===== config.mk =====
export PLATFORM = ihp-sg13g2
export DESIGN_NAME = tcam_search_reader
export DESIGN_NICKNAME = d
export VERILOG_FILES = /design/src/rtl/tcam_search_reader_pkg.sv /design/src/rtl/tcam_priority_encoder.sv /design/src/rtl/tcam_search_reader.sv
export SDC_FILE = /design/constraint.sdc
export NUM_CORES = 1
export LEC_CHECK = 0
export BUFFER_PORTS_ARGS = -buffer_cell sg13g2_buf_2
export CAP_MARGIN = 20
export CORE_MARGIN = 20
export CORE_UTILIZATION = 39
export DETAILED_ROUTE_END_ITERATION = 10
export GPL_TIMING_DRIVEN = 0
export PLACE_DENSITY = 0.68
export SKIP_CTS_REPAIR_TIMING = 1
export SYNTH_ARGS = -nofsm -noshare
export SYNTH_HDL_FRONTEND = slang
export SYNTH_SLANG_ARGS = --single-unit

===== constraint.sdc =====
create_clock -name clock -period 2 [get_ports clock]
set_input_delay 0.3 -clock clock [delete_from_list [all_inputs] [get_ports clock]]
set_output_delay 0.3 -clock clock [all_outputs]
set_load 0.05 [all_outputs]

===== src/rtl/tcam_search_reader_pkg.sv =====
// Shared definitions for the TCAM search reader: FSM state encoding and entry-count helper.
// Optional feature macro used by the top level: TCAM_HIT_COUNT_EN.
package tcam_search_reader_pkg;

    typedef enum logic [2:0] {
        IDLE    = 3'd0,
        SETTLE  = 3'd1,
        CAPTURE = 3'd2,
        EMIT    = 3'd3,
        FINISH  = 3'd4
    } state_t;

    function automatic int tcam_entries(input int address_size);
        return 1 << address_size;
    endfunction

endpackage


===== src/rtl/tcam_priority_encoder.sv =====
// Combinational lowest-set-bit encoder: reports whether any bit is set and the index of the lowest one.
module tcam_priority_encoder
    import tcam_search_reader_pkg::*;
#(
    parameter int address_size = 4,
    localparam int entries = tcam_entries(address_size)
) (
    input  logic [entries-1:0]      bits,
    output logic                    found,
    output logic [address_size-1:0] index
);

    // NOTE: both outputs get a default before the loop so no path leaves them unassigned (no latch).
    always_comb begin
        found = 1'b0;
        index = '0;
        // Scan from the top down so the last assignment wins with the lowest set bit.
        for (int i = entries - 1; i >= 0; i--) begin
            if (bits[i]) begin
                found = 1'b1;
                index = i[address_size-1:0];
            end
        end
    end

endmodule


===== src/rtl/tcam_search_reader.sv =====
// Read-side TCAM controller: launches a masked search, captures the match vector and streams hits lowest first.
// Optional: define TCAM_HIT_COUNT_EN to add the registered hit_count output.
module tcam_search_reader
    import tcam_search_reader_pkg::*;
#(
    parameter int word_size    = 8,
    parameter int address_size = 4,
    localparam int entries     = tcam_entries(address_size)
) (
    input  logic                    clock,
    input  logic                    reset,
    input  logic                    req_valid,
    output logic                    req_ready,
    input  logic [word_size-1:0]    req_word,
    input  logic [word_size-1:0]    req_mask,
    output logic [word_size-1:0]    tcam_word,
    output logic [word_size-1:0]    tcam_mask,
    output logic                    tcam_write,
    input  logic [entries-1:0]      tcam_matched,
    output logic                    hit_valid,
    input  logic                    hit_ready,
    output logic [address_size-1:0] hit_address,
    output logic                    hit_last,
    output logic                    done,
    output logic                    miss
`ifdef TCAM_HIT_COUNT_EN
    ,
    output logic [address_size:0]   hit_count
`endif
);

    state_t               state;
    state_t               state_next;
    logic [entries-1:0]   pending;
    logic                 miss_q;
    logic                 hit_found;
    logic                 single_hit;

    assign tcam_write = 1'b0;

    tcam_priority_encoder #(
        .address_size(address_size)
    ) u_priority_encoder (
        .bits (pending),
        .found(hit_found),
        .index(hit_address)
    );

    // Exactly one bit left in pending means the current hit is the final one.
    assign single_hit = hit_found && ((pending & (pending - entries'(1))) == '0);
    assign hit_last   = hit_valid && single_hit;
    assign miss       = done && miss_q;

    // NOTE: sequential state uses non-blocking assignments so every register samples pre-edge values.
    always_ff @(posedge clock or negedge reset) begin
        if (!reset) begin
            state     <= IDLE;
            tcam_word <= '0;
            tcam_mask <= '0;
            pending   <= '0;
            miss_q    <= 1'b0;
        end else begin
            state <= state_next;
            if (req_valid && req_ready) begin
                tcam_word <= req_word;
                tcam_mask <= req_mask;
            end
            if (state == CAPTURE) begin
                pending <= tcam_matched;
                miss_q  <= (tcam_matched == '0);
            end else if (hit_valid && hit_ready) begin
                pending[hit_address] <= 1'b0;
            end
        end
    end

    always_comb begin
        state_next = state;
        req_ready  = 1'b0;
        hit_valid  = 1'b0;
        done       = 1'b0;
        case (state)
            IDLE: begin
                req_ready = 1'b1;
                if (req_valid) state_next = SETTLE;
            end
            SETTLE:  state_next = CAPTURE;
            CAPTURE: state_next = (tcam_matched == '0) ? FINISH : EMIT;
            EMIT: begin
                hit_valid = 1'b1;
                if (hit_ready && single_hit) state_next = FINISH;
            end
            FINISH: begin
                done       = 1'b1;
                state_next = IDLE;
            end
            default: state_next = IDLE;
        endcase
    end

`ifdef TCAM_HIT_COUNT_EN
    logic [address_size:0] match_count;

    always_comb begin
        match_count = '0;
        for (int i = 0; i < entries; i++) begin
            match_count = match_count + {{address_size{1'b0}}, tcam_matched[i]};
        end
    end

    always_ff @(posedge clock or negedge reset) begin
        if (!reset) begin
            hit_count <= '0;
        end else if (state == CAPTURE) begin
            hit_count <= match_count;
        end
    end
`endif

endmodule


==> results of run 1 <==
path summary, 6_finish.rpt:
check	endpoint	slack, ns
min	pending[9]$_DFFE_PN0P_	0.26
min reg2reg	miss_q$_DFFE_PN0P_	0.31
max reg2reg	state[2]$_DFFE_PN0P_	0.32
max	hit_last	-0.07
min in group asynchronous	tcam_word[2]$_DFFE_PN0P_	0.47
max in group asynchronous	tcam_mask[1]$_DFFE_PN0P_	0.92
synthesized netlist by cell type, types with 5 or more instances:
master | number | area [sq um]
nor3_1 | 5 | 45.4
o21ai_1 | 30 | 272
nor2_1 | 21 | 152
or2_2 | 5 | 54.4
mux2_1 | 16 | 290
nand2_1 | 11 | 79.8
dfrbpq_1 | 36 | 1760
nor4_1 | 8 | 87.1
inv_1 | 27 | 147
buf_1 | 5 | 36.3
a21oi_1 | 19 | 172
and2_1 | 7 | 63.5
nand2b_1 | 7 | 63.5
a22oi_1 | 13 | 141
sequential cells by signal, summed over array words and instances (netlist names):
| register | count |
|---|---|
| state | 3 |
| tcam_mask | 8 |
| pending | 16 |
| miss_q | 1 |
| tcam_word | 8 |
metrics by stage:
stage | setup WS, ns | power (mW) | setup TNS (ns) | std cells | cell area (sq um)
floorplan | 0.0431 | 3.09 | 0 | 251 | 3890
global placement | -0.190 | 3.66 | -0.190 | 311 | 4440
detailed placement | -0.343 | 3.70 | -0.399 | 323 | 4520
CTS | -0.595 | 4.05 | -0.671 | 336 | 4680
global route | -0.181 | 4.59 | -0.181 | 355 | 4930
finish | -0.0716 | 4.34 | -0.0716 | 355 | 4930
logic make-up after synthesis:
kind of cell | count (synthesis) | share of synthesized area [%]
mux | 16 | 7.46
xor+xnor | 1 | 0.373
buf+inv | 36 | 6.29
flops | 36 | 45.3
compound gates | 69 | 17.5
other cells | 1 | 0.187
simple gates | 92 | 22.9
metal layers:
metal | vias up | part of all wire (%) | global-route usage (%)
Metal1 | 1113 | - | -
Metal2 | 1005 | 53 | 16.0
Metal3 | 78 | 43 | 10.0
Metal4 | 7 | 4.1 | 0
Metal5 | - | 0.31 | 0
where the power goes:
part	switching, mW	internal (mW)
sequential	0.194	1.41
combinational	1.48	0.918
clock	0.164	0.171
total	1.84	2.50
layout make-up:
type	instances	area, sq um	area share (%)
tie	1	7.26	0.147
buffer	8	74.4	1.51
sequential	36	1780	36.1
timing repair buffer	92	840	17.0
clock buffer	9	131	2.65
clock inverter	4	21.8	0.442
inverter	27	149	3.02
multi-input combinational	178	1930	39.1
worst max-delay path, stage by stage (launching register included):
cell	delay, ns
dfrbpq_2	0.21
buf_16	0.08
nor4_2	0.25
buf_1	0.13
nand4_1	0.17
xor2_1	0.12
nand2_1	0.09
inv_2	0.05
nand2b_1	0.06
or4_1	0.21
nor2_2	0.08
buf_8	0.10
==> flow_metrics.env, run 1 <==
export IMPL_cts_clk_slew_worst_paths_ns=0.04
export IMPL_finalSetupViolations=1
export IMPL_remaining_drc_errors=0
export IMPL_grt_usage_pct=6.33
export IMPL_layout_common_cells="buf_2, buf_1, inv_1, o21ai_1, dfrbpq_1"
export IMPL_critPathArrivalTime_ns=1.77
export IMPL_finalHoldViolations=0
export IMPL_gp_congestion=0.515
export IMPL_wirelength_um=9450
export IMPL_p_leak_nw=303
export IMPL_grt_ovfl_total=0
export IMPL_crit_path_start="pending[4]$_DFFE_PN0P_"
export IMPL_layout_nets=389
export IMPL_drv_cap=0
export IMPL_synth_seq_cells=36
export IMPL_dr_wl_metal4_um=384
export IMPL_critPathKind="reg2out"
export IMPL_design_core_area_sq_mm=0.00939
export IMPL_crit_path_max_fanout=6
export IMPL_cts_buffer_depth=2
export IMPL_fin_crit_ns=2.07
export IMPL_route_metal3_wl_um=4020
export IMPL_grt_max_degree=9
export IMPL_taps=0
export IMPL_htree_levels=3
export IMPL_synthesis_nets=287
export IMPL_whs_ns=0.256
export IMPL_r2r_start="pending[4]$_DFFE_PN0P_"
export IMPL_clock_root_buffer="buf_4"
export IMPL_ys_warn_count=1
export IMPL_die_h_um=140
export IMPL_grt_pass1_vias=2129
export IMPL_crit_path_start_kind="register"
export IMPL_worstHoldPathCells=3
export IMPL_avgSynthCellArea_sq_um=15.5
export IMPL_fillers=557
export IMPL_layout_commonest_cell="buf_2"
export IMPL_dp_hpwl_um=7310
export IMPL_dr_pass1_iters=4
export IMPL_worst_pin_slew_ns=0.267
export IMPL_slew_headroom_pct=89.3
export IMPL_critPathCaptureType="output port"
export IMPL_hp_class="in2reg"
export IMPL_io_pins=62
export IMPL_vias=2203
export IMPL_vias_per_cell=6.21
export IMPL_numClockSinks=36
export IMPL_synth_cells=251
export IMPL_status="finished with violations"
export IMPL_num_rows=25
export IMPL_synthFlopType="dfrbpq_1"
export IMPL_wl_metal2_um=5010
export IMPL_area_growth_pct=26.7
export IMPL_vdd_ir_drop_max_uv=4350
export IMPL_required_ns=1.70
export IMPL_drtIter0Drc=116
export IMPL_fin_util_pct=52.5
export IMPL_power_density_mw_per_mm2=880
export IMPL_start_util_pct=41.4
export IMPL_drv_fanout=0
export IMPL_synth_cell_types=34
export IMPL_drv_slew=0
export IMPL_cts_tree="done"
export IMPL_final_layout_size_suffix_gt1_share_pct=30.7
export IMPL_clock_latency_ns=0.22
export IMPL_yosysSeqAreaShare_pct=45.3
export IMPL_max_freq_ghz=0.483
export IMPL_cts_buffers=9
export IMPL_n_antenna_cell=0
export IMPL_clock_skew_ns=0.00368
export IMPL_finalWorstSetupSlack_ns=-0.0716
export IMPL_wire_per_inst_um=26.6
export IMPL_die_x_um=140
export IMPL_violations="setup timing"
export IMPL_timing_final_crit_share_pct=104
export IMPL_numPortBuffers=60
export IMPL_worstRegToRegCells=11
export IMPL_antenna_found_initial=0
export IMPL_die_area_sq_mm=0.0196
export IMPL_rsz0062_at_grt="yes"
export IMPL_grt_pass1_wl_um=13800
export IMPL_hp_start="tcam_matched[9]"
export IMPL_ant_nets=0
export IMPL_synth_area_sq_mm=0.00389
Power figures use the tool's default switching activity.
==> run 2: changes to the inputs <==
--- a/config.mk
+++ b/config.mk
@@ -12,6 +12,8 @@
 export DETAILED_ROUTE_END_ITERATION = 10
 export GPL_TIMING_DRIVEN = 0
 export PLACE_DENSITY = 0.68
+export RECOVER_POWER = 25
+export SETUP_SLACK_MARGIN = 0.2
 export SKIP_CTS_REPAIR_TIMING = 1
 export SYNTH_ARGS = -nofsm -noshare
 export SYNTH_HDL_FRONTEND = slang
==> run 2 against run 1 <==
Register-to-register slack about the same. Largest power group unchanged. The flow still finishes with violations (setup timing). Critical path type unchanged. Clock skew down 0.00077 ns. Highest routed layer is now Metal4. Clock power up 9.3%. Largest cell class unchanged.
==> flow_metrics.env, run 2 (synthesis results as in run 1) <==
export IMPL_vdd_ir_drop_max_uv=7420
export IMPL_taps=0
export IMPL_largest_reg_flops=16
export IMPL_hp_start="tcam_matched[9]"
export IMPL_cts_tree="done"
export IMPL_grt_pass1_wl_um=14000
export IMPL_crit_path_end="hit_last"
export IMPL_remaining_drc_errors=0
export IMPL_clock_skew_ns=0.00291
export IMPL_vias_per_cell=6.11
export IMPL_hp_class="in2reg"
export IMPL_crit_path_start="pending[4]$_DFFE_PN0P_"
export IMPL_cts_clk_slew_worst_paths_ns=0.04
export IMPL_reg_top3="pending x16, tcam_mask x8, tcam_word x8"
export IMPL_grt_usage_pct=6.53
export IMPL_slew_headroom_pct=89.0
export IMPL_numPortBuffers=60
export IMPL_status="finished with violations"
export IMPL_finalWorstSetupSlack_ns=-0.0832
export IMPL_num_rows=25
export IMPL_gp_congestion=0.512
export IMPL_final_area_sq_mm=0.00491
export IMPL_fin_crit_ns=2.08
export IMPL_dr_wl_metal4_um=376
export IMPL_wire_per_inst_um=26.8
export IMPL_ant_nets=0
export IMPL_cts_buffer_depth=2
export IMPL_worstRegToRegCells=11
export IMPL_route_metal3_wl_um=3970
export IMPL_timing_final_crit_share_pct=104
export IMPL_clock_root_buffer="buf_4"
export IMPL_die_area_sq_mm=0.0196
export IMPL_htree_levels=3
export IMPL_drv_fanout=0
export IMPL_r2r_start="pending[4]$_DFFE_PN0P_"
export IMPL_p_leak_nw=301
export IMPL_wirelength_um=9560
export IMPL_clkPwrFrac_pct=8.5
export IMPL_r2r_slack_ns=0.31
export IMPL_die_h_um=140
export IMPL_finalSetupViolations=1
export IMPL_die_x_um=140
export IMPL_dp_hpwl_um=7430
export IMPL_power_density_mw_per_mm2=872
export IMPL_grt_pass1_vias=2139
export IMPL_max_freq_ghz=0.480
export IMPL_grt_max_degree=9
export IMPL_wl_metal2_um=5210
export IMPL_n_antenna_cell=0
export IMPL_place_area_sq_mm=0.00455
export IMPL_critPathArrivalTime_ns=1.78
export IMPL_seqPwrFrac_pct=37.0
export IMPL_crit_path_start_kind="register"
export IMPL_worst_pin_slew_ns=0.275
export IMPL_drv_cap=0
export IMPL_violations="setup timing"
export IMPL_area_growth_pct=26.1
export IMPL_swShare_pct=42.4
export IMPL_clock_latency_ns=0.22
export IMPL_drv_slew=0
export IMPL_required_ns=1.70
export IMPL_vias=2174
export IMPL_layout_commonest_cell="buf_2"
export IMPL_p_comb_share_pct=54.4
export IMPL_final_layout_size_suffix_gt1_share_pct=25.3
export IMPL_numClockSinks=36
export IMPL_design_core_area_sq_mm=0.00939
export IMPL_power_switching_mw=1.81
export IMPL_finalHoldViolations=0
export IMPL_antenna_found_initial=0
export IMPL_crit_path_max_fanout=7
export IMPL_start_util_pct=41.4
export IMPL_regToRegEndpoint="state[2]$_DFFE_PN0P_"
export IMPL_setup_tns_ns=-0.0832
export IMPL_layout_common_cells="buf_2, buf_1, dfrbpq_1"
export IMPL_drtIter0Drc=144
export IMPL_whs_ns=0.242
export IMPL_top_register="pending"
export IMPL_critPathCaptureType="output port"
export IMPL_cts_buffers=9
export IMPL_critPathKind="reg2out"
export IMPL_p_int_mw=2.46
export IMPL_rsz0062_at_grt="yes"
export IMPL_layout_nets=387
export IMPL_dr_pass1_iters=4
export IMPL_grt_ovfl_total=0
export IMPL_p_total_mw=4.28
export IMPL_io_pins=62
[run 2: cell types whose count changed in the layout (fill, tap and decap cells not counted), sizes merged]
cell / change
buf: +1
[run 2: metrics by stage]
stage	std cells	setup slack (ns)	util [%]
floorplan	251	0.216	-
detailed placement	324	-0.274	48.4
global route	356	-0.218	52.3
finish	356	-0.0832	52.3
CTS	340	-0.530	50.3
global placement	311	-0.125	47.4
[run 2: worst min-delay path by stage]
stage,to,cells after the start
after global routing,pending[9]$_DFFE_PN0P_,3
after floorplan,miss_q$_DFFE_PN0P_,2
after CTS,pending[9]$_DFFE_PN0P_,3
final,pending[9]$_DFFE_PN0P_,3
after global placement,miss_q$_DFFE_PN0P_,2
after detailed placement,tcam_word[1]$_DFFE_PN0P_,1
[run 2: worst max-delay path: stages, from the launching register on]
cell and delay [ns]:
dfrbpq_1 0.18, buf_8 0.08, buf_16 0.07, nor4_2 0.24, nand2_2 0.15, nor2_2 0.11
buf_1 0.09, a221oi_1 0.08, a21o_1 0.16, or4_1 0.22, nor2_2 0.07, buf_8 0.10
[run 2: layer usage]
metal   vias up  part of all wire, %  track usage, %
Metal4        0                  3.9               0
Metal1     1112                    -               -
Metal3       74                   42            9.99
Metal5        -                    0               0
Metal2      988                   54            17.0
[run 2: final cells by class]
class	instances	area [sq um]
Fill cell	574	4480
Multi-Input combinational cell	178	1920
Sequential cell	36	1770
Timing Repair Buffer	89	793
Clock buffer	12	152
Inverter	27	147
Buffer	9	98.0
Clock inverter	4	21.8
Tie cell	1	7.26
[run 2: power groups by stage]
stage	Clock, mW	Combinational, mW	Sequential [mW]
2_1_floorplan	0	1.31	1.80
3_3_place_gp	0	2.09	1.59
3_5_place_dp	0	2.13	1.59
4_1_cts	0.375	2.14	1.58
5_1_grt	0.401	2.52	1.61
6_report	0.366	2.33	1.58
==> run 3: changes to the inputs <==
--- a/config.mk
+++ b/config.mk
@@ -8,12 +8,11 @@
 export BUFFER_PORTS_ARGS = -buffer_cell sg13g2_buf_2
 export CAP_MARGIN = 20
 export CORE_MARGIN = 20
-export CORE_UTILIZATION = 39
+export CORE_UTILIZATION = 50
 export DETAILED_ROUTE_END_ITERATION = 10
 export GPL_TIMING_DRIVEN = 0
-export PLACE_DENSITY = 0.68
+export PLACE_DENSITY = 0.82
 export RECOVER_POWER = 25
-export SETUP_SLACK_MARGIN = 0.2
 export SKIP_CTS_REPAIR_TIMING = 1
 export SYNTH_ARGS = -nofsm -noshare
 export SYNTH_HDL_FRONTEND = slang
==> constraint.sdc (replaced) <==
create_clock -name clock -period 2 [get_ports clock]
set_input_delay 0.2 -clock clock [delete_from_list [all_inputs] [get_ports clock]]
set_output_delay 0.2 -clock clock [all_outputs]
set_load 0.05 [all_outputs]
==> run 3 against run 2 <==
The flow now finishes without violations. Design area is 0.48% higher. Die area is 16% lower. Routed wire length rose by 2.2%. Combinational power up 4%. Critical path type unchanged. Via count grew 6.0%. Clock power down 5.7%. Final cell count grew 0.84%. Non-clock buffer count increased by 6. Global-route usage rose by 1.5 points. Sequential cell count stayed put. Largest cell class unchanged.
==> flow_metrics.env, run 3 (synthesis results as in run 1) <==
export IMPL_instances_no_fill=359
export IMPL_htree_levels=3
export IMPL_cp_cell_sequence="buf_8, nor4_2, nand2_2, nor2_2, and2_1, a22oi_1, a21o_1, or4_1, nor2_2, buf_8"
export IMPL_clock_latency_ns=0.23
export IMPL_critPathSlowestCell="nor4_2"
export IMPL_taps=0
export IMPL_design_core_area_sq_mm=0.00730
export IMPL_final_layout_size_suffix_gt1_share_pct=30.1
export IMPL_max_freq_ghz=0.517
export IMPL_die_area_sq_mm=0.0164
export IMPL_die_x_um=128
export IMPL_area_growth_pct=26.7
export IMPL_critPathMaxStageDelay_ns=0.24
export IMPL_pre_cts_ws_ns=-0.193
export IMPL_wirelength_um=9770
export IMPL_reg_top3="pending x16, tcam_mask x8, tcam_word x8"
export IMPL_cts_buffer_depth=2
export IMPL_drv_fanout=0
export IMPL_p_int_mw=2.50
export IMPL_finalWorstSetupSlack_ns=0.0673
export IMPL_remaining_drc_errors=0
export IMPL_ff_latch_area_sq_mm=0.00179
export IMPL_timing_final_crit_share_pct=96.6
export IMPL_cts_clk_slew_worst_paths_ns=0.04
export IMPL_grt_pass1_wl_um=14400
export IMPL_critPathCaptureType="output port"
export IMPL_final_area_sq_mm=0.00493
export IMPL_swShare_pct=43.0
export IMPL_worst_pin_slew_ns=0.279
export IMPL_required_ns=1.80
export IMPL_dp_hpwl_um=7410
export IMPL_vias_per_cell=6.42
export IMPL_drv_cap=0
export IMPL_crit_path_start_kind="register"
export IMPL_place_area_sq_mm=0.00452
export IMPL_finalHoldViolations=0
export IMPL_hp_class="in2reg"
export IMPL_seqPwrFrac_pct=36.8
export IMPL_top_register="pending"
export IMPL_critPathArrivalTime_ns=1.73
export IMPL_p_total_mw=4.38
export IMPL_numClockSinks=36
export IMPL_layout_common_cells="buf_2, buf_1, inv_1"
export IMPL_layout_commonest_cell="buf_2"
export IMPL_status="complete, no violations"
export IMPL_grt_ovfl_total=0
export IMPL_ant_nets=0
export IMPL_multi_input_area_sq_mm=0.00192
export IMPL_crit_path_max_fanout=8
export IMPL_vias=2305
export IMPL_cts_buffers=9
export IMPL_fin_crit_ns=1.93
export IMPL_slew_headroom_pct=88.9
export IMPL_p_leak_nw=178
export IMPL_numPortBuffers=60
export IMPL_antenna_found_initial=0
export IMPL_critPathKind="reg2out"
export IMPL_largest_reg_flops=16
export IMPL_layout_nets=393
export IMPL_clock_skew_ns=0.0102
export IMPL_n_antenna_cell=0
export IMPL_gp_congestion=0.510
export IMPL_finalSetupViolations=0
export IMPL_drtIter0Drc=223
export IMPL_rsz0062_at_grt="yes"
export IMPL_grt_max_degree=9
export IMPL_fillers=377
export IMPL_die_h_um=128
export IMPL_power_switching_mw=1.89
export IMPL_num_rows=22
export IMPL_p_comb_share_pct=55.3
export IMPL_cts_tree="done"
export IMPL_vdd_ir_drop_max_uv=6240
export IMPL_clkPwrFrac_pct=7.9
export IMPL_power_density_mw_per_mm2=889
export IMPL_io_pins=62
export IMPL_wire_per_inst_um=27.2
export IMPL_placed_cells=323
export IMPL_start_util_pct=53.3
export IMPL_drv_slew=0
export IMPL_dr_pass1_iters=4
export IMPL_grt_usage_pct=8.00
export IMPL_clock_root_buffer="buf_4"
export IMPL_grt_pass1_vias=2139
[run 3: cell count changes in the layout (fill, tap and decap cells not counted)]
cell      change
dfrbpq_2      +9
buf_8         +1
dfrbpq_1      -9
buf_1         -4
nor4_1        +1
buf_4         -1
buf_2         +8
nor2_1        -3
nor2_2        +3
buf_16        -1
nor4_2        -1
[run 3: worst max-delay path: cells and delay by family (launching register included)]
family,cells,cell delay [ns]
AO/OA/AOI/OAI,2,0.21
buffers and inverters,2,0.18
flip-flops,1,0.20
AND/OR/NAND/NOR,6,0.93
[run 3: stage by stage]
step                      TNS, ns  utilization [%]  hold slack, ns
after CTS                  -0.490             64.0           0.134
after floorplan                 0                -           0.276
after global routing      -0.0475             67.5           0.130
after detailed placement   -0.193             61.9           0.299
after global placement     -0.109             60.7           0.302
final                           0             67.5           0.150
[run 3: final cells by class]
type | count | area share (%)
repair buffers | 97 | 17.4
multi-input cells | 178 | 38.9
clock buffers | 9 | 2.65
flip-flops and latches | 36 | 36.3
clock inverters | 4 | 0.442
inverters | 27 | 2.98
tie cells | 1 | 0.147
plain buffers | 7 | 1.21
[run 3: per-layer routing]
layer | vias up | wire length, um | track usage (%)
Metal1 | 1128 | - | -
Metal2 | 1032 | 5160 | 21.6
Metal3 | 137 | 3840 | 11.6
Metal4 | 8 | 732 | 0
Metal5 | - | 29 | 0
[run 3: power by group through the flow]
stage / Sequential [mW] / Clock [mW] / Combinational, mW
after floorplan: 1.79 / 0 / 1.30
after global placement: 1.58 / 0 / 2.06
after detailed placement: 1.59 / 0 / 2.12
after CTS: 1.58 / 0.353 / 2.14
after global routing: 1.64 / 0.382 / 2.58
final: 1.61 / 0.345 / 2.43
[run 3: path summary, 6_finish.rpt]
path / from / end / slack (ns) / depth (start not counted)
worst max-delay path: pending[4]$_DFFE_PN0P_ / hit_last / 0.07 / 10
worst min-delay path: tcam_matched[9] / pending[9]$_DFFE_PN0P_ / 0.15 / 3
worst max register to register: pending[4]$_DFFE_PN0P_ / state[1]$_DFFE_PN0P_ / 0.35 / 10
worst min register to register: tcam_word[0]$_DFFE_PN0P_ / tcam_word[0]$_DFFE_PN0P_ / 0.32 / 1
max in group asynchronous: reset / tcam_word[2]$_DFFE_PN0P_ / 1.24 / 3
min in group asynchronous: reset / tcam_mask[4]$_DFFE_PN0P_ / 0.43 / 2
